==> config.mk <==
export PLATFORM = asap7
export DESIGN_NAME = array_acc_stage
export DESIGN_NICKNAME = d
export VERILOG_FILES = /design/src/rtl/array_acc_stage.sv
export SDC_FILE = /design/constraint.sdc
export NUM_CORES = 1
export LEC_CHECK = 0
export BUFFER_PORTS_ARGS = -buffer_cell BUFx2_ASAP7_75t_R
export CAP_MARGIN = 40
export CORE_MARGIN = 1
export CORE_UTILIZATION = 41
export CORNER = WC
export CTS_CLUSTER_SIZE = 20
export DETAILED_ROUTE_END_ITERATION = 10
export GPL_TIMING_DRIVEN = 0
export PLACE_DENSITY = 0.59
export SETUP_SLACK_MARGIN = 30.0
export SYNTH_ARGS = -nofsm -noshare
export SYNTH_HDL_FRONTEND = slang
export SYNTH_SLANG_ARGS = --single-unit
==> constraint.sdc <==
# times in ps, capacitances in fF
create_clock -name clk -period 730 [get_ports clk]
set_clock_uncertainty 20 [all_clocks]
set_input_delay 146 -clock clk [delete_from_list [all_inputs] [get_ports clk]]
set_output_delay 146 -clock clk [all_outputs]
set_load 1 [all_outputs]
==> src/rtl/array_acc_stage.sv <==
`default_nettype none
// ============================================================================
//  Module      : array_acc_stage
//  Description : Frame accumulator that follows the 16-bit array adder/
//                multiplier datapath. Each accepted result word {cout, s} is
//                treated as a 17-bit unsigned term and summed into a wide
//                accumulator. After 'len' terms have been accepted, the frame
//                total is presented downstream on a valid/ready handshake.
//                This lets multi-term dot products be built from the
//                single-cycle array results.
//
//  Ports       :
//    clk        in   1      rising-edge clock
//    rst        in   1      asynchronous active-high reset
//    in_valid   in   1      upstream term present on s/cout
//    in_ready   out  1      a term can be accepted this cycle
//    s          in   16     sum/product word from the array stage
//    cout       in   1      carry from the array stage (term bit 16)
//    len        in   LEN_W  terms per frame, sampled on first beat; 0 = 2^LEN_W
//    out_valid  out  1      frame total available
//    out_ready  in   1      downstream accepts the total
//    acc_out    out  ACC_W  frame total modulo 2^ACC_W
//    ovf        out  1      carry out of the accumulator MSB during the frame
//    busy       out  1      a frame is in progress or being held
//
//  Revision    : 1.0  initial release
// ============================================================================
module array_acc_stage #(
    parameter int ACC_W = 24,
    parameter int LEN_W = 8
) (
    input  logic             clk,
    input  logic             rst,
    input  logic             in_valid,
    output logic             in_ready,
    input  logic [15:0]      s,
    input  logic             cout,
    input  logic [LEN_W-1:0] len,
    output logic             out_valid,
    input  logic             out_ready,
    output logic [ACC_W-1:0] acc_out,
    output logic             ovf,
    output logic             busy
);

    // ------------------------------------------------------------------------
    // State encoding
    // ------------------------------------------------------------------------
    typedef enum logic [1:0] {
        S_IDLE  = 2'd0,
        S_ACCUM = 2'd1,
        S_HOLD  = 2'd2
    } state_t;

    localparam logic [LEN_W-1:0] c_one = LEN_W'(1);

    state_t           r_state;
    logic [ACC_W-1:0] r_acc;
    logic [LEN_W-1:0] r_rem;
    logic             r_ovf;

    logic [ACC_W-1:0] w_term;
    logic [ACC_W:0]   w_sum;
    logic             w_accept;

    // Term zero-extended to the accumulator width.
    assign w_term = ACC_W'({cout, s});

    // One extra bit captures the carry out of the accumulator MSB.
    assign w_sum = {1'b0, r_acc} + {1'b0, w_term};

    // Handshake outputs are pure decodes of the state register, so there is
    // no combinational path from in_valid or out_ready to in_ready.
    assign in_ready  = (r_state != S_HOLD);
    assign out_valid = (r_state == S_HOLD);
    assign busy      = (r_state != S_IDLE);

    assign w_accept  = in_valid && in_ready;

    assign acc_out   = r_acc;
    assign ovf       = r_ovf;

    // ------------------------------------------------------------------------
    // Control and datapath
    // ------------------------------------------------------------------------
    always_ff @(posedge clk or posedge rst) begin
        if (rst) begin
            r_state <= S_IDLE;
            r_acc   <= '0;
            r_rem   <= '0;
            r_ovf   <= 1'b0;
        end else begin
            case (r_state)
                S_IDLE: begin
                    if (w_accept) begin
                        r_acc <= w_term;
                        r_ovf <= 1'b0;
                        // len - 1 wraps to all-ones for len = 0, which is
                        // exactly 2^LEN_W - 1 remaining terms.
                        r_rem <= len - c_one;
                        if (len == c_one) begin
                            r_state <= S_HOLD;
                        end else begin
                            r_state <= S_ACCUM;
                        end
                    end
                end

                S_ACCUM: begin
                    if (w_accept) begin
                        r_acc <= w_sum[ACC_W-1:0];
                        r_ovf <= r_ovf | w_sum[ACC_W];
                        r_rem <= r_rem - c_one;
                        if (r_rem == c_one) begin
                            r_state <= S_HOLD;
                        end
                    end
                end

                S_HOLD: begin
                    // Total and overflow flag stay in place after release
                    // until the next frame's first accept overwrites them.
                    if (out_ready) begin
                        r_state <= S_IDLE;
                    end
                end

                default: begin
                    r_state <= S_IDLE;
                end
            endcase
        end
    end

endmodule
`default_nettype wire

==> asap7_excerpts/config.mk <==
# From asap7/config.mk (excerpt)
# A value set with ?= is a default, which the design's own settings replace.
export DONT_USE_CELLS          = *x1p*_ASAP7* *xp*_ASAP7*
export DONT_USE_CELLS          += SDF* ICG*
export PLACE_DENSITY ?= 0.60
export MIN_ROUTING_LAYER       ?= M2
export MIN_CLK_ROUTING_LAYER   ?= M4
export MAX_ROUTING_LAYER       ?= M7
==> asap7_excerpts/tech.lef <==
# From asap7/lef/asap7_tech_1x_201209.lef (excerpt)
LAYER M1
  TYPE ROUTING ;
  DIRECTION VERTICAL ;
  PITCH 0.036 ;
  WIDTH 0.018 ;
END M1
LAYER M2
  TYPE ROUTING ;
  DIRECTION HORIZONTAL ;
  WIDTH 0.018 ;
  PITCH 0.045 0.036 ;
END M2
LAYER M3
  TYPE ROUTING ;
  DIRECTION VERTICAL ;
  PITCH 0.036 ;
  WIDTH 0.018 ;
END M3
LAYER M4
  TYPE ROUTING ;
  DIRECTION HORIZONTAL ;
  PITCH 0.048 ;
  WIDTH 0.024 ;
END M4
LAYER M5
  TYPE ROUTING ;
  DIRECTION VERTICAL ;
  PITCH 0.048 ;
  WIDTH 0.024 ;
END M5
LAYER M6
  TYPE ROUTING ;
  DIRECTION HORIZONTAL ;
  PITCH 0.064 ;
  WIDTH 0.032 ;
END M6
LAYER M7
  TYPE ROUTING ;
  DIRECTION VERTICAL ;
  PITCH 0.064 ;
  WIDTH 0.032 ;
  TYPE ROUTING ;
  DIRECTION VERTICAL ;
END M7
# From asap7/lef/asap7sc7p5t_28_R_1x_220121a.lef (excerpt)
SITE asap7sc7p5t
  CLASS CORE ;
  SIZE 0.054 BY 0.270 ;
END asap7sc7p5t
==> asap7_excerpts/setRC.tcl <==
# From asap7/setRC.tcl (excerpt)
# kohm/um and fF/um, for estimates until the routed wires are extracted.
set_layer_rc -layer M2 -resistance 4.62311E-02 -capacitance 1.84542E-01
set_layer_rc -layer M3 -resistance 3.63251E-02 -capacitance 1.53955E-01
set_layer_rc -layer M4 -resistance 2.03083E-02 -capacitance 1.89434E-01
set_layer_rc -layer M5 -resistance 1.93005E-02 -capacitance 1.71593E-01
set_layer_rc -layer M6 -resistance 1.18619E-02 -capacitance 1.76146E-01
set_layer_rc -layer M7 -resistance 1.25311E-02 -capacitance 1.47030E-01
set_wire_rc -signal -resistance 3.23151E-02 -capacitance 1.73323E-01
set_wire_rc -clock -resistance 5.13971E-02 -capacitance 1.44549E-01
==> asap7_excerpts/cells.lib <==
/* Parts of the Liberty data used for synthesis and timing (excerpt, values as in the source).
   Cells: for some kinds of gate, the type with the most total area after synthesis of the first
   run. It also covers part of the worst setup path after layout of the first run. Delay tables are
   given for some arcs of that path, cut to the rows and columns near its slews and loads. Where
   several tables fit an arc's edges, the slowest sets its delay; tables that set no delay on this
   path are left out. Units and nominal conditions, the same in each file, are given once.
   Everything else is left out. */
/* asap7/lib/NLDM/asap7sc7p5t_AO_RVT_SS_nldm_211120.lib.gz */
library (asap7sc7p5t_AO_RVT_SS_nldm_211120) {
  delay_model : table_lookup;
  capacitive_load_unit (1,ff);
  leakage_power_unit : "1pW";
  time_unit : "1ps";
  voltage_unit : "1V";
  nom_temperature : 100;
  nom_voltage : 0.63;
  operating_conditions (PVT_0P63V_100C) {
    process : 1;
    temperature : 100;
    voltage : 0.63;
  }
  lu_table_template (delay_template_7x7_x1) {
    variable_1 : input_net_transition;
    variable_2 : total_output_net_capacitance;
  }
  cell (AO21x1_ASAP7_75t_R) {
    area : 0.08748;
    leakage_power () {
      value : 1595.57;
    }
    pin (Y) {
      direction : output;
      function : "(A1 * A2) + (B)";
    }
    pin (A1) {
      direction : input;
      capacitance : 0.514506;
    }
    pin (A2) {
      direction : input;
      capacitance : 0.528252;
    }
    pin (B) {
      direction : input;
      capacitance : 0.529141;
    }
  }
  cell (AOI22x1_ASAP7_75t_R) {
    area : 0.1458;
    pin (Y) {
      direction : output;
      function : "(!A1 * !B1) + (!A1 * !B2) + (!A2 * !B1) + (!A2 * !B2)";
      timing () {
        related_pin : "B2";
        timing_sense : negative_unate;
        timing_type : combinational;
        when : "(!A1 * A2 * B1)";
        cell_rise (delay_template_7x7_x1) {
          index_1 ("20, 40, 80");
          index_2 ("1.44, 2.88");
          values ( \
            "26.244, 35.5771", \
            "31.018, 40.4859", \
            "37.7522, 49.1499" \
          );
        }
      }
    }
    pin (A1) {
      direction : input;
      capacitance : 0.987656;
    }
    pin (A2) {
      direction : input;
      capacitance : 1.12209;
    }
    pin (B1) {
      direction : input;
      capacitance : 0.901128;
    }
    pin (B2) {
      direction : input;
      capacitance : 1.03835;
    }
  }
}
/* asap7/lib/NLDM/asap7sc7p5t_INVBUF_RVT_SS_nldm_220122.lib.gz */
library (asap7sc7p5t_INVBUF_RVT_SS_nldm_211120) {
  lu_table_template (delay_template_7x7_x1) {
    variable_1 : input_net_transition;
    variable_2 : total_output_net_capacitance;
  }
  cell (INVx2_ASAP7_75t_R) {
    area : 0.05832;
    pin (Y) {
      direction : output;
      function : "!A";
      timing () {
        related_pin : "A";
        timing_sense : negative_unate;
        timing_type : combinational;
        cell_fall (delay_template_7x7_x1) {
          index_1 ("20, 40, 80");
          index_2 ("1.44, 2.88");
          values ( \
            "12.669, 16.7959", \
            "17.0873, 22.8326", \
            "23.0666, 31.2309" \
          );
        }
      }
    }
    pin (A) {
      direction : input;
      capacitance : 1.10936;
    }
  }
}
/* asap7/lib/NLDM/asap7sc7p5t_SEQ_RVT_SS_nldm_220123.lib */
library (asap7sc7p5t_SEQ_RVT_SS_nldm_220123) {
  lu_table_template (delay_template_7x7) {
    variable_1 : input_net_transition;
    variable_2 : total_output_net_capacitance;
  }
  cell (DFFASRHQNx1_ASAP7_75t_R) {
    area : 0.37908;
    leakage_power () {
      value : 4004.39;
    }
    pin (QN) {
      direction : output;
      function : "IQN";
      timing () {
        related_pin : "CLK";
        timing_sense : non_unate;
        timing_type : rising_edge;
        cell_rise (delay_template_7x7) {
          index_1 ("20, 40");
          index_2 ("1.44, 2.88");
          values ( \
            "89.1247, 102.605", \
            "96.0466, 109.524" \
          );
        }
      }
    }
    pin (CLK) {
      direction : input;
      capacitance : 0.433982;
    }
    pin (D) {
      direction : input;
      capacitance : 0.527811;
    }
    pin (RESETN) {
      direction : input;
      capacitance : 0.704025;
    }
    pin (SETN) {
      direction : input;
      capacitance : 1.02641;
    }
    ff (IQN,IQNN) {
      clear : "!SETN";
      clocked_on : "CLK";
      next_state : "!D";
      preset : "!RESETN";
    }
  }
}
/* asap7/lib/NLDM/asap7sc7p5t_SIMPLE_RVT_SS_nldm_211120.lib.gz */
library (asap7sc7p5t_SIMPLE_RVT_SS_nldm_211120) {
  lu_table_template (delay_template_7x7_x1) {
    variable_1 : input_net_transition;
    variable_2 : total_output_net_capacitance;
  }
  cell (AND3x1_ASAP7_75t_R) {
    area : 0.08748;
    pin (Y) {
      direction : output;
      function : "(A * B * C)";
      timing () {
        related_pin : "B";
        timing_sense : positive_unate;
        timing_type : combinational;
        cell_rise (delay_template_7x7_x1) {
          index_1 ("5, 10, 20");
          index_2 ("0.72, 1.44, 2.88");
          values ( \
            "33.6569, 39.564, 49.8215", \
            "34.9345, 40.8306, 51.0762", \
            "37.3614, 43.2361, 53.491" \
          );
        }
      }
    }
    pin (A) {
      direction : input;
      capacitance : 0.548668;
    }
    pin (B) {
      direction : input;
      capacitance : 0.511133;
    }
    pin (C) {
      direction : input;
      capacitance : 0.510343;
    }
  }
  cell (FAx1_ASAP7_75t_R) {
    area : 0.20412;
    pin (CON) {
      direction : output;
      function : "(!A * !B) + (!A * !CI) + (!B * !CI)";
      timing () {
        related_pin : "CI";
        timing_sense : negative_unate;
        timing_type : combinational;
        when : "(!A * B)";
        cell_rise (delay_template_7x7_x1) {
          index_1 ("10, 20");
          index_2 ("1.44, 2.88");
          values ( \
            "38.8267, 57.3897", \
            "41.5366, 60.1928" \
          );
        }
      }
    }
    pin (SN) {
      direction : output;
      function : "(A * B * !CI) + (A * !B * CI) + (!A * B * CI) + (!A * !B * !CI)";
    }
    pin (A) {
      direction : input;
      capacitance : 1.68142;
    }
    pin (B) {
      direction : input;
      capacitance : 1.83977;
    }
    pin (CI) {
      direction : input;
      capacitance : 1.3961;
    }
  }
  cell (XNOR2x2_ASAP7_75t_R) {
    area : 0.16038;
    leakage_power () {
      value : 3279.96;
    }
    pin (Y) {
      direction : output;
      function : "(A * B) + (!A * !B)";
    }
    pin (A) {
      direction : input;
      capacitance : 0.902191;
    }
    pin (B) {
      direction : input;
      capacitance : 0.858791;
    }
  }
}
== Word level (Yosys, flattened, before mapping) ==
Index checks and enable logic that the tools add are counted.

* Add/subtract/negate cells: 3
* Eq/ne operators: 9
* Muxes and demuxes: 15
* Bitwise operators: 1
* Reduce and logical (&&, ||, !) cells: 6

{| class="wikitable"
|+ Operators with widths
! cell !! count
|-
| 24-bit two-way mux || 2
|-
| 24-bit case mux with 2 select lines || 1
|-
| 24-bit by 17-bit adder with 25-bit output || 1
|-
| 8-bit by 1-bit == test with 1-bit output, second input constant || 2
|-
| 8-bit two-way mux || 2
|-
| 8-bit case mux with 2 select lines || 1
|-
| 8-bit by 1-bit subtractor with 8-bit output, second input constant || 2
|-
| 2-bit two-way mux || 5
|-
| 2-bit != test, second input constant || 4
|-
| 2-bit case mux with 3 select lines || 1
|-
| 4-bit AND reduction || 1
|-
| 2-bit nonzero test || 2
|-
| 3-bit AND reduction || 1
|-
| 2-bit by 1-bit == test with 1-bit output, second input constant || 1
|-
| 2-bit == test, second input constant || 1
|-
| 2-bit logical NOT || 1
|-
| 1-bit two-way mux || 2
|-
| 2-bit by 1-bit != test with 1-bit output, second input constant || 1
|-
| 1-bit case mux with 2 select lines || 1
|-
| 1-bit logical AND || 1
|-
| 1-bit OR || 1
|}

* Flip-flop bits (word level): 35
* Input port bits: 29
* Logic and storage cells: 38

== Logic depth before layout (Yosys ltp) ==
Gate-level depths: netlist of the first run.

* Depth in word-level cells: 4
* Gate-level depth with buffers: 11
* Mapped depth without buffers: 11

== Worst setup path after synthesis of the first run ==
No wires, ideal clock.

* Kind: input-to-reg
* From: input port s[0]
* To: register r_acc[6] (netlist: acc_out[6])
* Arrival: 531.2 ps
* Slack: 142.9 ps
* Stages: 10
* Path buffers: 0
* Cells stage by stage: AND2x2 FAx1 INVx1 MAJx2 AO211x2 AND2x2 XOR2x2 AND3x1 OA21x2 AO221x1

* Cells in the longest elaborated chain, start to end: 3

{| class="wikitable"
|+ RTL lines
! item !! RTL line !! RTL
|-
| start, declared || 36 || <nowiki>input logic [15:0] s,</nowiki>
|-
| 24-bit by 17-bit adder with 25-bit output || 70 || <nowiki>assign w_sum = {1'b0, r_acc} + {1'b0, w_term};</nowiki>
|-
| 24-bit two-way mux || 110 || <nowiki>if (w_accept) begin</nowiki>
|-
| 24-bit case mux with 2 select lines || 93 || <nowiki>case (r_state)</nowiki>
|-
| end signal, assigned || 96 || <nowiki>r_acc <= w_term;</nowiki>
|-
| end signal, assigned || 111 || <nowiki>r_acc <= w_sum[ACC_W-1:0];</nowiki>
|-
| end, declared || 58 || <nowiki>logic [ACC_W-1:0] r_acc;</nowiki>
|}

Every way passes these cells. The select of a mux whose other input is x is not followed.
A chain may end at the register's enable or synchronous reset.

== Worst setup path after layout of the first run ==
* From: register r_acc[0] (netlist: acc_out[0])
* To: register r_acc[18] (netlist: acc_out[18])

* Cells in the longest elaborated chain, start to end: 3

{| class="wikitable"
|+ RTL lines
! item !! RTL line
|-
| 24-bit by 17-bit adder with 25-bit output || 70
|-
| 24-bit two-way mux || 110
|-
| 24-bit case mux with 2 select lines || 93
|}

Every way passes these cells. The select of a mux whose other input is x is not followed.

== The excerpt's cells in the synthesized netlist of the first run ==
{| class="wikitable"
|+ Instances and area
! cell !! count !! area (sq um)
|-
| DFFASRHQNx1 || 35 || 13.268
|-
| AO21x1 || 38 || 3.324
|-
| XNOR2x2 || 18 || 2.887
|-
| AND3x1 || 23 || 2.012
|-
| AOI22x1 || 2 || 0.292
|-
| INVx2 || 4 || 0.233
|-
| FAx1 || 1 || 0.204
|-
| types not in the excerpt (35) || 256 || 25.515
|-
| total || 377 || 47.735
|}

== Cell delays on the worst setup path of the routed design of the first run ==
Loads are pin plus wire capacitance. Wire resistance can move a delay away from a plain table lookup.

* Kind: reg-to-reg
* Launch clock arrival: 80.0 ps

{| class="wikitable"
|+ Arc by arc
! cell !! arc !! transitions !! input wire delay (ps) !! slew at the input (ps) !! output load (fF) !! arc delay (ps)
|-
| DFFASRHQNx1 || CLK->QN || rise->rise || 0.0 || 32.5 || 1.67 || 95.5
|-
| INVx2 || A->Y || rise->fall || 0.1 || 44.9 || 1.68 || 18.8
|-
| AND2x2 || A->Y || fall->fall || 0.1 || 19.5 || 1.47 || 34.8
|-
| FAx1 || CI->CON || fall->rise || 0.1 || 15.5 || 1.93 || 46.6
|-
| INVx1 || A->Y || rise->fall || 0.1 || 85.4 || 2.30 || 40.1
|-
| MAJx2 || B->Y || fall->fall || 0.2 || 44.3 || 2.13 || 57.2
|-
| AO211x2 || A2->Y || fall->fall || 0.3 || 23.0 || 1.75 || 41.4
|-
| AND2x2 || B->Y || fall->fall || 0.1 || 18.5 || 3.56 || 39.6
|-
| AOI22x1 || B2->Y || fall->rise || 0.4 || 26.5 || 1.48 || 28.0
|-
| AO21x1 || A2->Y || rise->rise || 0.2 || 38.7 || 3.76 || 54.6
|-
| OR2x2 || A->Y || rise->rise || 0.6 || 61.6 || 0.53 || 41.9
|-
| AND3x1 || B->Y || rise->rise || 0.0 || 12.9 || 0.60 || 34.6
|}

* Arrival: 615.5 ps
* Data required time: 764.8 ps
* Slack: 149.3 ps

==> results of run 1 <==
[Yosys cell counts, types with 3 or more instances]
cell type	n	share of area (%)
BUFx2	14	2.1
OA211x2	10	2.4
NOR3x1	3	1.0
AOI21x1	6	1.5
OAI21x1	11	2.7
NOR2x1	7	1.3
INVx1	40	3.7
XNOR2x2	18	6.0
AND3x1	23	4.2
OR2x2	18	3.3
OA21x2	8	1.7
AO22x1	17	4.7
DFFASRHQNx1	35	28
OR4x1	5	1.1
MAJx2	7	1.9
AO211x2	3	1.5
AO221x1	3	0.92
AND4x1	3	0.64
INVx2	4	0.49
NAND2x1	14	2.6
OR5x1	6	1.5
AO21x1	38	7.0
OR3x1	14	2.6
AO32x1	9	2.2
AND2x2	29	5.3
XOR2x2	11	3.7
[cells by family after synthesis]
logic type | Yosys count | synth area share (%)
other cells | 1 | 0.0916
compound gates | 117 | 28.7
fa+ha+maj | 8 | 2.35
xor+xnor | 29 | 9.74
flops | 35 | 27.8
simple gates | 126 | 24.4
buf+inv | 61 | 6.87
[through the flow]
stage	instances	total power (uW)	worst slack [ps]	cell area (um2)	utilization (%)
floorplan	411	292	143	49.2	-
global placement	544	331	85.8	55.5	49.1
detailed placement	546	334	81.8	55.9	49.4
CTS	554	366	146	56.7	50.1
global route	554	381	131	56.7	50.1
finish	554	365	149	56.7	50.1
[final timing paths]
| path | startpoint | end | slack [ps] | cells after the start |
|---|---|---|---|---|
| worst max-delay path | acc_out[0] | acc_out[18] | 149 | 11 |
| worst max register to register | acc_out[0] | acc_out[18] | 149 | 11 |
| worst min-delay path | rst | acc_out[22] | 58 | 2 |
| min in group clk | ovf | ovf | 65 | 1 |
| worst min register to register | ovf | ovf | 65 | 1 |
| max in group asynchronous | rst | acc_out[5] | 540 | 3 |
[metal layers]
metal	vias up	part of all wire [%]	track usage (%)
M3	192	49	16.8
M7	-	0	0
M5	0	2.7	2.06
M4	35	7.4	2.50
M2	2193	41	19.0
M1	1501	-	-
M6	0	0	0
[critical path: stages (launching register included)]
cell         delay [ps]
DFFASRHQNx1          96
INVx2                19
AND2x2               35
FAx1                 47
INVx1                40
MAJx2                57
AO211x2              41
AND2x2               40
AOI22x1              28
AO21x1               55
OR2x2                42
AND3x1               35
[state kept, by name, summed over array words and instances, names as in the netlist]
signal and cells:
r_rem 8, r_state 2, acc_out 24, ovf 1
[power groups by stage]
stage	logic [uW]	clock network [uW]	registers [uW]
6_report	241	31.6	92.3
3_3_place_gp	238	0	93.3
4_1_cts	241	32.1	92.3
5_1_grt	253	33.7	94.1
2_1_floorplan	201	0	90.6
3_5_place_dp	240	0	93.5
[layout make-up]
| type | count | area share [%] |
|---|---|---|
| repair buffers | 57 | 7.68 |
| inverters | 46 | 3.80 |
| clock buffers | 8 | 1.52 |
| tie cells | 35 | 2.70 |
| well taps | 78 | 4.01 |
| flip-flops and latches | 35 | 23.4 |
| plain buffers | 15 | 2.00 |
| multi-input cells | 280 | 54.9 |
==> results.md, run 1 <==
- Sequential cell area: 13.3 um2
- Syn avg cell area: 0.127 um2
- Area of the multi-input gates: approximately 31 um2
- Post-CTS Setup Bufs: 0
- CTS sink count: 35
- Pin count of the biggest net entering global routing: 15
- Die Y: ~13 um
- Final Wtd Congestion: 0.533
- Clock root buffer: BUFx4
- DRC viols: 0
- Core area: 113 um2
- Total CTS buffers: 5
- Worst setup path category: reg2reg
- Slew HR: about 65%
- TritonCTS clock tree: built
- First-pass GRT wire length: 1.74 mm
- Reg power frac: 25.3%
- Combinational power share: around two thirds
- Async S/R FF share, synth: 100%
- Commonest non-fill, non-tap cell in the layout: BUFx2
- Clk pin slew, worst setup/hold paths: 35 ps
- Total negative slack: 0 ps
- Fraction of layout cells with a size suffix above 1: 41.8%
- Post-CTS sizing: 0
- Die footprint: between 150 and 200 um2
- Synth unique cells: 42
- Number of DRC markers in iteration 0: 128
- GRT Util Overall: about 8.3%
- Pint: 221 uW
- Commonest non-fill, non-tap cells in the layout: BUFx2, INVx1, AO21x1
- DRT Pass-1 Iters: 6
- Pwr dens: 6430 nW/um2
- Wire length on M2: approximately 450 um
- Switch Pwr: 143 uW
- # hold bufs at CTS: 0
- Fmax: 1720 MHz
- Die X: 12.8 um
- RSZ-0062 raised after global routing: false
- Outcome: finished, final reports clean
- Mean routed wirelength per cell: a little under 2 um
- DR vias/cell: 7.08
- Register area share after synthesis: 27.8%
- Cell Area, Synth: approximately 48 um2
- Worst setup SP type: flip-flop
- Worst hold path type: in2async
- Max cap viols: 0
- Clock power share: 8.7%
- Top_reg_cell synth: DFFASRHQNx1
- DRT antenna net count: 0
- Worst hold margin: 57.6 ps
- Post-synthesis cell count: approximately 380
- Final Setup Violations: 0
- Crit path arrival time: 616 ps
- Final Hold Violating Endpoints: 0
- # diodes: 0
- Initial cell density of the core: 42.2%
- Skew-Pair Late Insertion Delay: 81 ps
- Leakage Power: 0.548 uW
- Maximum VDD drop: 2.34 mV
- Yosys reg bits: 35
- Crit-path max FO: 4
- I/O pins: 57
- Final critical-path required period: 581 ps
- Yosys warning total: 1
- Crit. End Element: flip-flop
- Grt total ovfl: 0
- CTS H-tree depth: 2
- Detailed-placement wirelength estimate: 853 um
- Synthesis-to-layout area growth: 18.8%
- Fin crit share: 79.5%
- Worst Path Required: between 700 and 800 ps
- Row count: 39
- Number of global-route vias before repair: 3646
- Fillers: 640
- IO Port Bufs: 55
- Layout Nets: 505
- Switch share: 39.2%
- Slew Viols, Final: 0
- Clock buffer depth: 2
- Least-Margin Pin Slew: approximately 110 ps
- Via count of the routed design: 3921
- WL M4: 82 um
- Routed WL: between 1 and 1.5 mm
- M3 wire length: 535 um
No activity file was read; power rests on OpenSTA's default activity.
==> run 2: changes to the inputs <==
Clock period 730 ps to 600 ps, I/O delays scaled along.
==> run 2 against run 1 <==
  * Maximum frequency increased by 5.2%
  * Global-route usage about the same
  * Cell area increased by 1.0%
  * Clock power increased by 21%
  * Cell count increased by 1.3%
  * Critical path type unchanged
  * Highest routed layer unchanged
==> results.md, run 2 (synthesis results as in run 1) <==
- DRC viols: 0 (unchanged)
- Final Hold Violating Endpoints: 0 (unchanged)
- Slew Viols, Final: 0 (unchanged)
- Slowest CP cell: DFFASRHQNx1 (unchanged)
- DRT Pass-1 Iters: 4 (was 6)
- TritonCTS clock tree: built (unchanged)
- CTS H-tree depth: 2 (unchanged)
- Final critical-path required period: 552 ps (was 581 ps)
- Pwr dens: 7860 nW/um2 (was 6430 nW/um2)
- Fin crit share: 92.0% (was 79.5%)
- First-pass GRT wire length: 1.74 mm (about the same)
- Detailed-placement wirelength estimate: 853 um (unchanged)
- Fmax: 1810 MHz (was 1720 MHz)
- Leakage Power: 0.556 uW (was 0.548 uW)
- IO Port Bufs: 55 (unchanged)
- Skew-Pair Late Insertion Delay: 80 ps (was 81 ps)
- Final Wtd Congestion: 0.533 (unchanged)
- CTS sink count: 35 (unchanged)
- Clk pin slew, worst setup/hold paths: 34 ps (was 35 ps)
- Initial cell density of the core: 42.2% (unchanged)
- Least-Margin Pin Slew: 114 ps (was 111 ps)
- Commonest non-fill, non-tap cells in the layout: BUFx2, INVx1, AO21x1 (unchanged)
- Row count: 39 (unchanged)
- Worst setup SP type: flip-flop (unchanged)
- Slew HR: 64.3% (was 65.3%)
- Crit-path max FO: 3 (was 4)
- CP top delay family: compound AO/OA/AOI/OAI gates (was simple AND/OR/NAND/NOR gates)
- Worst Path Required: 629 ps (was 765 ps)
- Synthesis-to-layout area growth: 20.1% (was 18.8%)
- Die Y: 12.8 um (unchanged)
- Mean routed wirelength per cell: 1.97 um (was 1.99 um)
- Number of DRC markers in iteration 0: 124 (was 128)
- Worst Path Buf+Inv: 2 (unchanged)
- Max cap viols: 0 (unchanged)
- Worst-path cell chain: INVx2 > AND2x2 > FAx1 > INVx1 > MAJx2 > AO211x2 > AND2x4 > AOI21x1 > OA21x2 > OR4x1 > AOI21x1 (was INVx2 > AND2x2 > FAx1 > INVx1 > MAJx2 > AO211x2 > AND2x2 > AOI22x1 > AO21x1 > OR2x2 > AND3x1)
- Commonest non-fill, non-tap cell in the layout: BUFx2 (unchanged)
- Die footprint: 164 um2 (unchanged)
- Clock root buffer: BUFx4 (unchanged)
- Most common cell on crit path: AOI21x1 (was AND2x2)
- RSZ-0062 raised after global routing: false (unchanged)
- Crit path arrival time: 580 ps (was 616 ps)
- Grt total ovfl: 0 (unchanged)
- Number of global-route vias before repair: 3649 (was 3646)
- R2R setup slack: 48 ps (was 149 ps)
- Total CTS buffers: 5 (unchanged)
- Clock buffer depth: 2 (unchanged)
- Fillers: 643 (was 640)
- GRT Util Overall: 8.27% (was 8.28%)
- Fraction of layout cells with a size suffix above 1: 42.9% (was 41.8%)
- Max incr delay on CP: 102 ps (was 96 ps)
- Worst hold path type: in2async (unchanged)
- Outcome: finished, final reports clean (unchanged)
- Pwr Total: 451 uW (was 365 uW)
- Worst setup path category: reg2reg (unchanged)
- Via count of the routed design: 3939 (was 3921)
- Maximum VDD drop: 2.86 mV (was 2.34 mV)
- DR vias/cell: 7.02 (was 7.08)
- Crit. End Element: flip-flop (unchanged)
- I/O pins: 57 (unchanged)
- Routed WL: 1.10 mm (about the same)
- # diodes: 0 (unchanged)
- Max reg flops: 24 (unchanged)
- DRT antenna net count: 0 (unchanged)
- Final Setup Violations: 0 (unchanged)
- Total negative slack: 0 ps (unchanged)
- Die X: 12.8 um (unchanged)
- Layout Nets: 512 (was 505)
- Pin count of the biggest net entering global routing: 15 (unchanged)
- Core area: 113 um2 (unchanged)
-- run 2: changes by cell type in the layout (fill, tap and decap cells not counted) --
cell	before	now
BUFx2	71	78
AND2x2	29	28
AO21x1	38	37
AND2x4	0	1
AO21x2	1	2
-- run 2: layer usage --
metal,vias to the layer above,GRT usage (%),routed length [um]
M6,0,0,0
M3,182,16.8,535
M4,31,2.50,80
M5,0,2.06,29
M1,1515,-,-
M2,2211,18.9,457
M7,-,0,0
-- run 2: path summary, 6_finish.rpt --
path	start	to	cells after the start
setup / recovery	acc_out[0]	ovf	11
hold / removal	rst	acc_out[22]	2
setup reg to reg	acc_out[0]	ovf	11
hold reg to reg	ovf	ovf	1
max in group asynchronous	rst	r_state[1]	3
min in group clk	s[3]	acc_out[3]	3
-- run 2: area by class of cell --
class / count / area [um2] / share of cell area (%)
inverter: 46 / 2.16 / 3.76
buffer: 15 / 1.14 / 1.98
sequential: 35 / 13.3 / 23.1
tap: 78 / 2.27 / 3.97
timing repair buffer: 64 / 4.87 / 8.50
multi-input combinational: 280 / 31.2 / 54.5
clock buffer: 8 / 0.860 / 1.50
tie: 35 / 1.53 / 2.67
-- run 2: stage by stage --
step	instance area, um2	setup WS (ps)	util [%]	instances	hold slack (ps)
6_report	57.3	48.1	50.7	561	32.2
3_3_place_gp	55.5	-18.2	49.1	544	65.0
5_1_grt	57.3	37.2	50.7	561	31.0
3_5_place_dp	55.9	-22.2	49.4	546	67.1
2_1_floorplan	49.2	38.9	-	411	61.6
4_1_cts	56.9	33.8	50.3	556	32.5
-- run 2: where the power goes --
part | total [uW] | switching (uW) | leakage (uW) | internal, uW
Sequential | 112 | 23.7 | 0.0880 | 88.3
Combinational | 300 | 133 | 0.454 | 167
Clock | 38.3 | 18.5 | 0.0144 | 19.7
-- run 2: repair_timing --
| item | in CTS | in global routing |
|---|---|---|
| pin swaps | 1 | 2 |
| gates cloned | 0 | 0 |
| resized for setup | 1 | 1 |
| endpoints found under the hold margin | 0 | 0 |
| hold buffers | 0 | 0 |
| setup buffers | 2 | 5 |
| endpoints found under the setup margin | 6 | 4 |
==> run 3: changes to the inputs <==
Settings changed: CORE_UTILIZATION 41 to 58, PLACE_DENSITY 0.59 to 0.79.
==> run 3 against run 2 <==
  * Die area shrank 25%
  * Cell area shrank 0.59%
  * Clock power shrank 9.1%
  * Sequential power is essentially flat
  * Worst setup slack gained 2.1 ps
==> results.md, run 3 (synthesis results as in run 1) <==
- Clock root buffer: BUFx2 (was BUFx4)
- Clk pin slew, worst setup/hold paths: 57 ps (was 34 ps)
- Pwr dens: 7880 nW/um2 (was 7860 nW/um2)
- Fraction of layout cells with a size suffix above 1: 42.9% (unchanged)
- Die X: 11.1 um (was 12.8 um)
- Routed WL: 1.04 mm (was 1.10 mm)
- Leakage Power: 0.556 uW (about the same)
- Worst setup SP type: flip-flop (unchanged)
- Commonest non-fill, non-tap cell in the layout: BUFx2 (unchanged)
- Die Y: 11.1 um (was 12.8 um)
- Total CTS buffers: 5 (unchanged)
- TritonCTS clock tree: built (unchanged)
- Synthesis-to-layout area growth: 19.4% (was 20.1%)
- DR vias/cell: 7.07 (was 7.02)
- Post-route cell area: 57.0 um2 (was 57.3 um2)
- IO Port Bufs: 55 (unchanged)
- Core area: 80.4 um2 (was 113 um2)
- # hold bufs at CTS: 0 (unchanged)
- Die footprint: 123 um2 (was 164 um2)
- Crit path arrival time: 577 ps (was 580 ps)
- Slew Viols, Final: 0 (unchanged)
- Final Setup Violations: 0 (unchanged)
- I/O pins: 57 (unchanged)
- RSZ-0062 raised after global routing: false (unchanged)
- Pwr Total: 449 uW (was 451 uW)
- Grt total ovfl: 0 (unchanged)
- R2r startpoint: acc_out[0] (unchanged)
- Slew HR: 66.5% (was 64.3%)
- Fin crit share: 91.6% (was 92.0%)
- Layout Nets: 513 (was 512)
- DRC viols: 0 (unchanged)
- Final Hold Violating Endpoints: 0 (unchanged)
- Worst hold path type: in2async (unchanged)
- Final Wtd Congestion: 0.563 (was 0.533)
- Fillers: 464 (was 643)
- GRT Util Overall: 10.6% (was 8.27%)
- Mean routed wirelength per cell: 1.90 um (was 1.97 um)
- Clock buffer depth: 2 (unchanged)
- Max reg flops: 24 (unchanged)
- Final critical-path required period: 550 ps (was 552 ps)
- Detailed-placement wirelength estimate: 798 um (was 853 um)
- Commonest non-fill, non-tap cells in the layout: BUFx2, INVx1, AO21x1 (unchanged)
- Via count of the routed design: 3880 (was 3939)
- Number of DRC markers in iteration 0: 96 (was 124)
- CTS sink count: 35 (unchanged)
- Skew-Pair Late Insertion Delay: 80 ps (about the same)
- Pin count of the biggest net entering global routing: 17 (was 15)
- DRT Pass-1 Iters: 4 (unchanged)
- Worst setup path category: reg2reg (unchanged)
- First-pass GRT wire length: 1.71 mm (was 1.74 mm)
- Crit. End Element: flip-flop (unchanged)
- Worst r2r path cells: 11 (unchanged)
- Worst Path Required: 628 ps (was 629 ps)
- Worst setup path start: acc_out[0] (unchanged)
- Final std cells w/o fill: 549 (was 561)
- Max cap viols: 0 (unchanged)
- Outcome: finished, final reports clean (unchanged)
- Number of global-route vias before repair: 3801 (was 3649)
- Maximum VDD drop: 2.15 mV (was 2.86 mV)
- # diodes: 0 (unchanged)
- Worst hold margin: 17.3 ps (was 32.2 ps)
- Least-Margin Pin Slew: 107 ps (was 114 ps)
- Fmax: 1820 MHz (was 1810 MHz)
- Area post-placement: 55.6 um2 (was 55.9 um2)
- Row count: 33 (was 39)
- DRT antenna net count: 0 (unchanged)
- CTS H-tree depth: 2 (unchanged)
- Initial cell density of the core: 59.4% (was 42.2%)
- Placed insts: 534 (was 546)
- Crit-path max FO: 3 (unchanged)
==> run 3: cell count changes in the layout (fill, tap and decap cells not counted) <==
cell	previous run	this run
BUFx8	0	1
BUFx6f	1	0
BUFx4	5	0
BUFx2	78	82
BUFx10	2	3
==> run 3: final timing paths <==
check / slack [ps] / endpoint
hold / removal: 17 / acc_out[16]
min in group clk: 58 / acc_out[3]
max in group asynchronous: 456 / acc_out[8]
setup / recovery: 50 / ovf
hold reg to reg: 64 / ovf
setup reg to reg: 50 / ovf
==> run 3: critical path, stage by stage (launching register included) <==
cell,delay [ps]
DFFASRHQNx1,109
INVx2,22
AND2x2,34
FAx1,30
INVx1,29
MAJx2,43
AO211x2,46
AND2x4,35
AOI21x1,22
OA21x2,47
OR4x1,61
AOI21x1,20
==> run 3: per-layer routing <==
layer,routed length (um),GRT usage (%),vias to the layer above
M7,0,0,-
M6,0,0,0
M5,28,2.35,0
M4,93,2.53,34
M3,540,22.8,208
M2,380,23.4,2122
M1,-,-,1516
==> run 3: metrics by stage <==
stage / utilization [%] / worst slack, ps / setup TNS [ps]
finish: 70.9 / 50.2 / 0
global route: 70.9 / 29.1 / 0
CTS: 70.3 / 30.3 / 0
detailed placement: 69.2 / -22.9 / -95.2
global placement: 68.6 / -18.5 / -67.6
floorplan: - / 38.9 / 0
==> run 3: area by class of cell <==
| class | instances | area (um2) | area share, % |
|---|---|---|---|
| well taps | 66 | 1.92 | 3.38 |
| flip-flops and latches | 35 | 13.3 | 23.3 |
| clock buffers | 7 | 0.744 | 1.31 |
| inverters | 46 | 2.16 | 3.79 |
| repair buffers | 65 | 5.00 | 8.78 |
| multi-input cells | 280 | 31.2 | 54.8 |
| tie cells | 35 | 1.53 | 2.69 |
| plain buffers | 15 | 1.14 | 2.00 |
==> run 3: repair_timing <==
item	CTS	global route
pin swaps	1	4
gates resized for setup	1	1
setup buffers	2	6
endpoints found under the setup margin	7	9
==> run 3: power breakdown <==
part           leakage, uW  switching [uW]  internal (uW)  total (uW)
clock               0.0123            18.3           16.5        34.8
sequential          0.0880            24.4           88.0         112
combinational        0.456             134            167         302
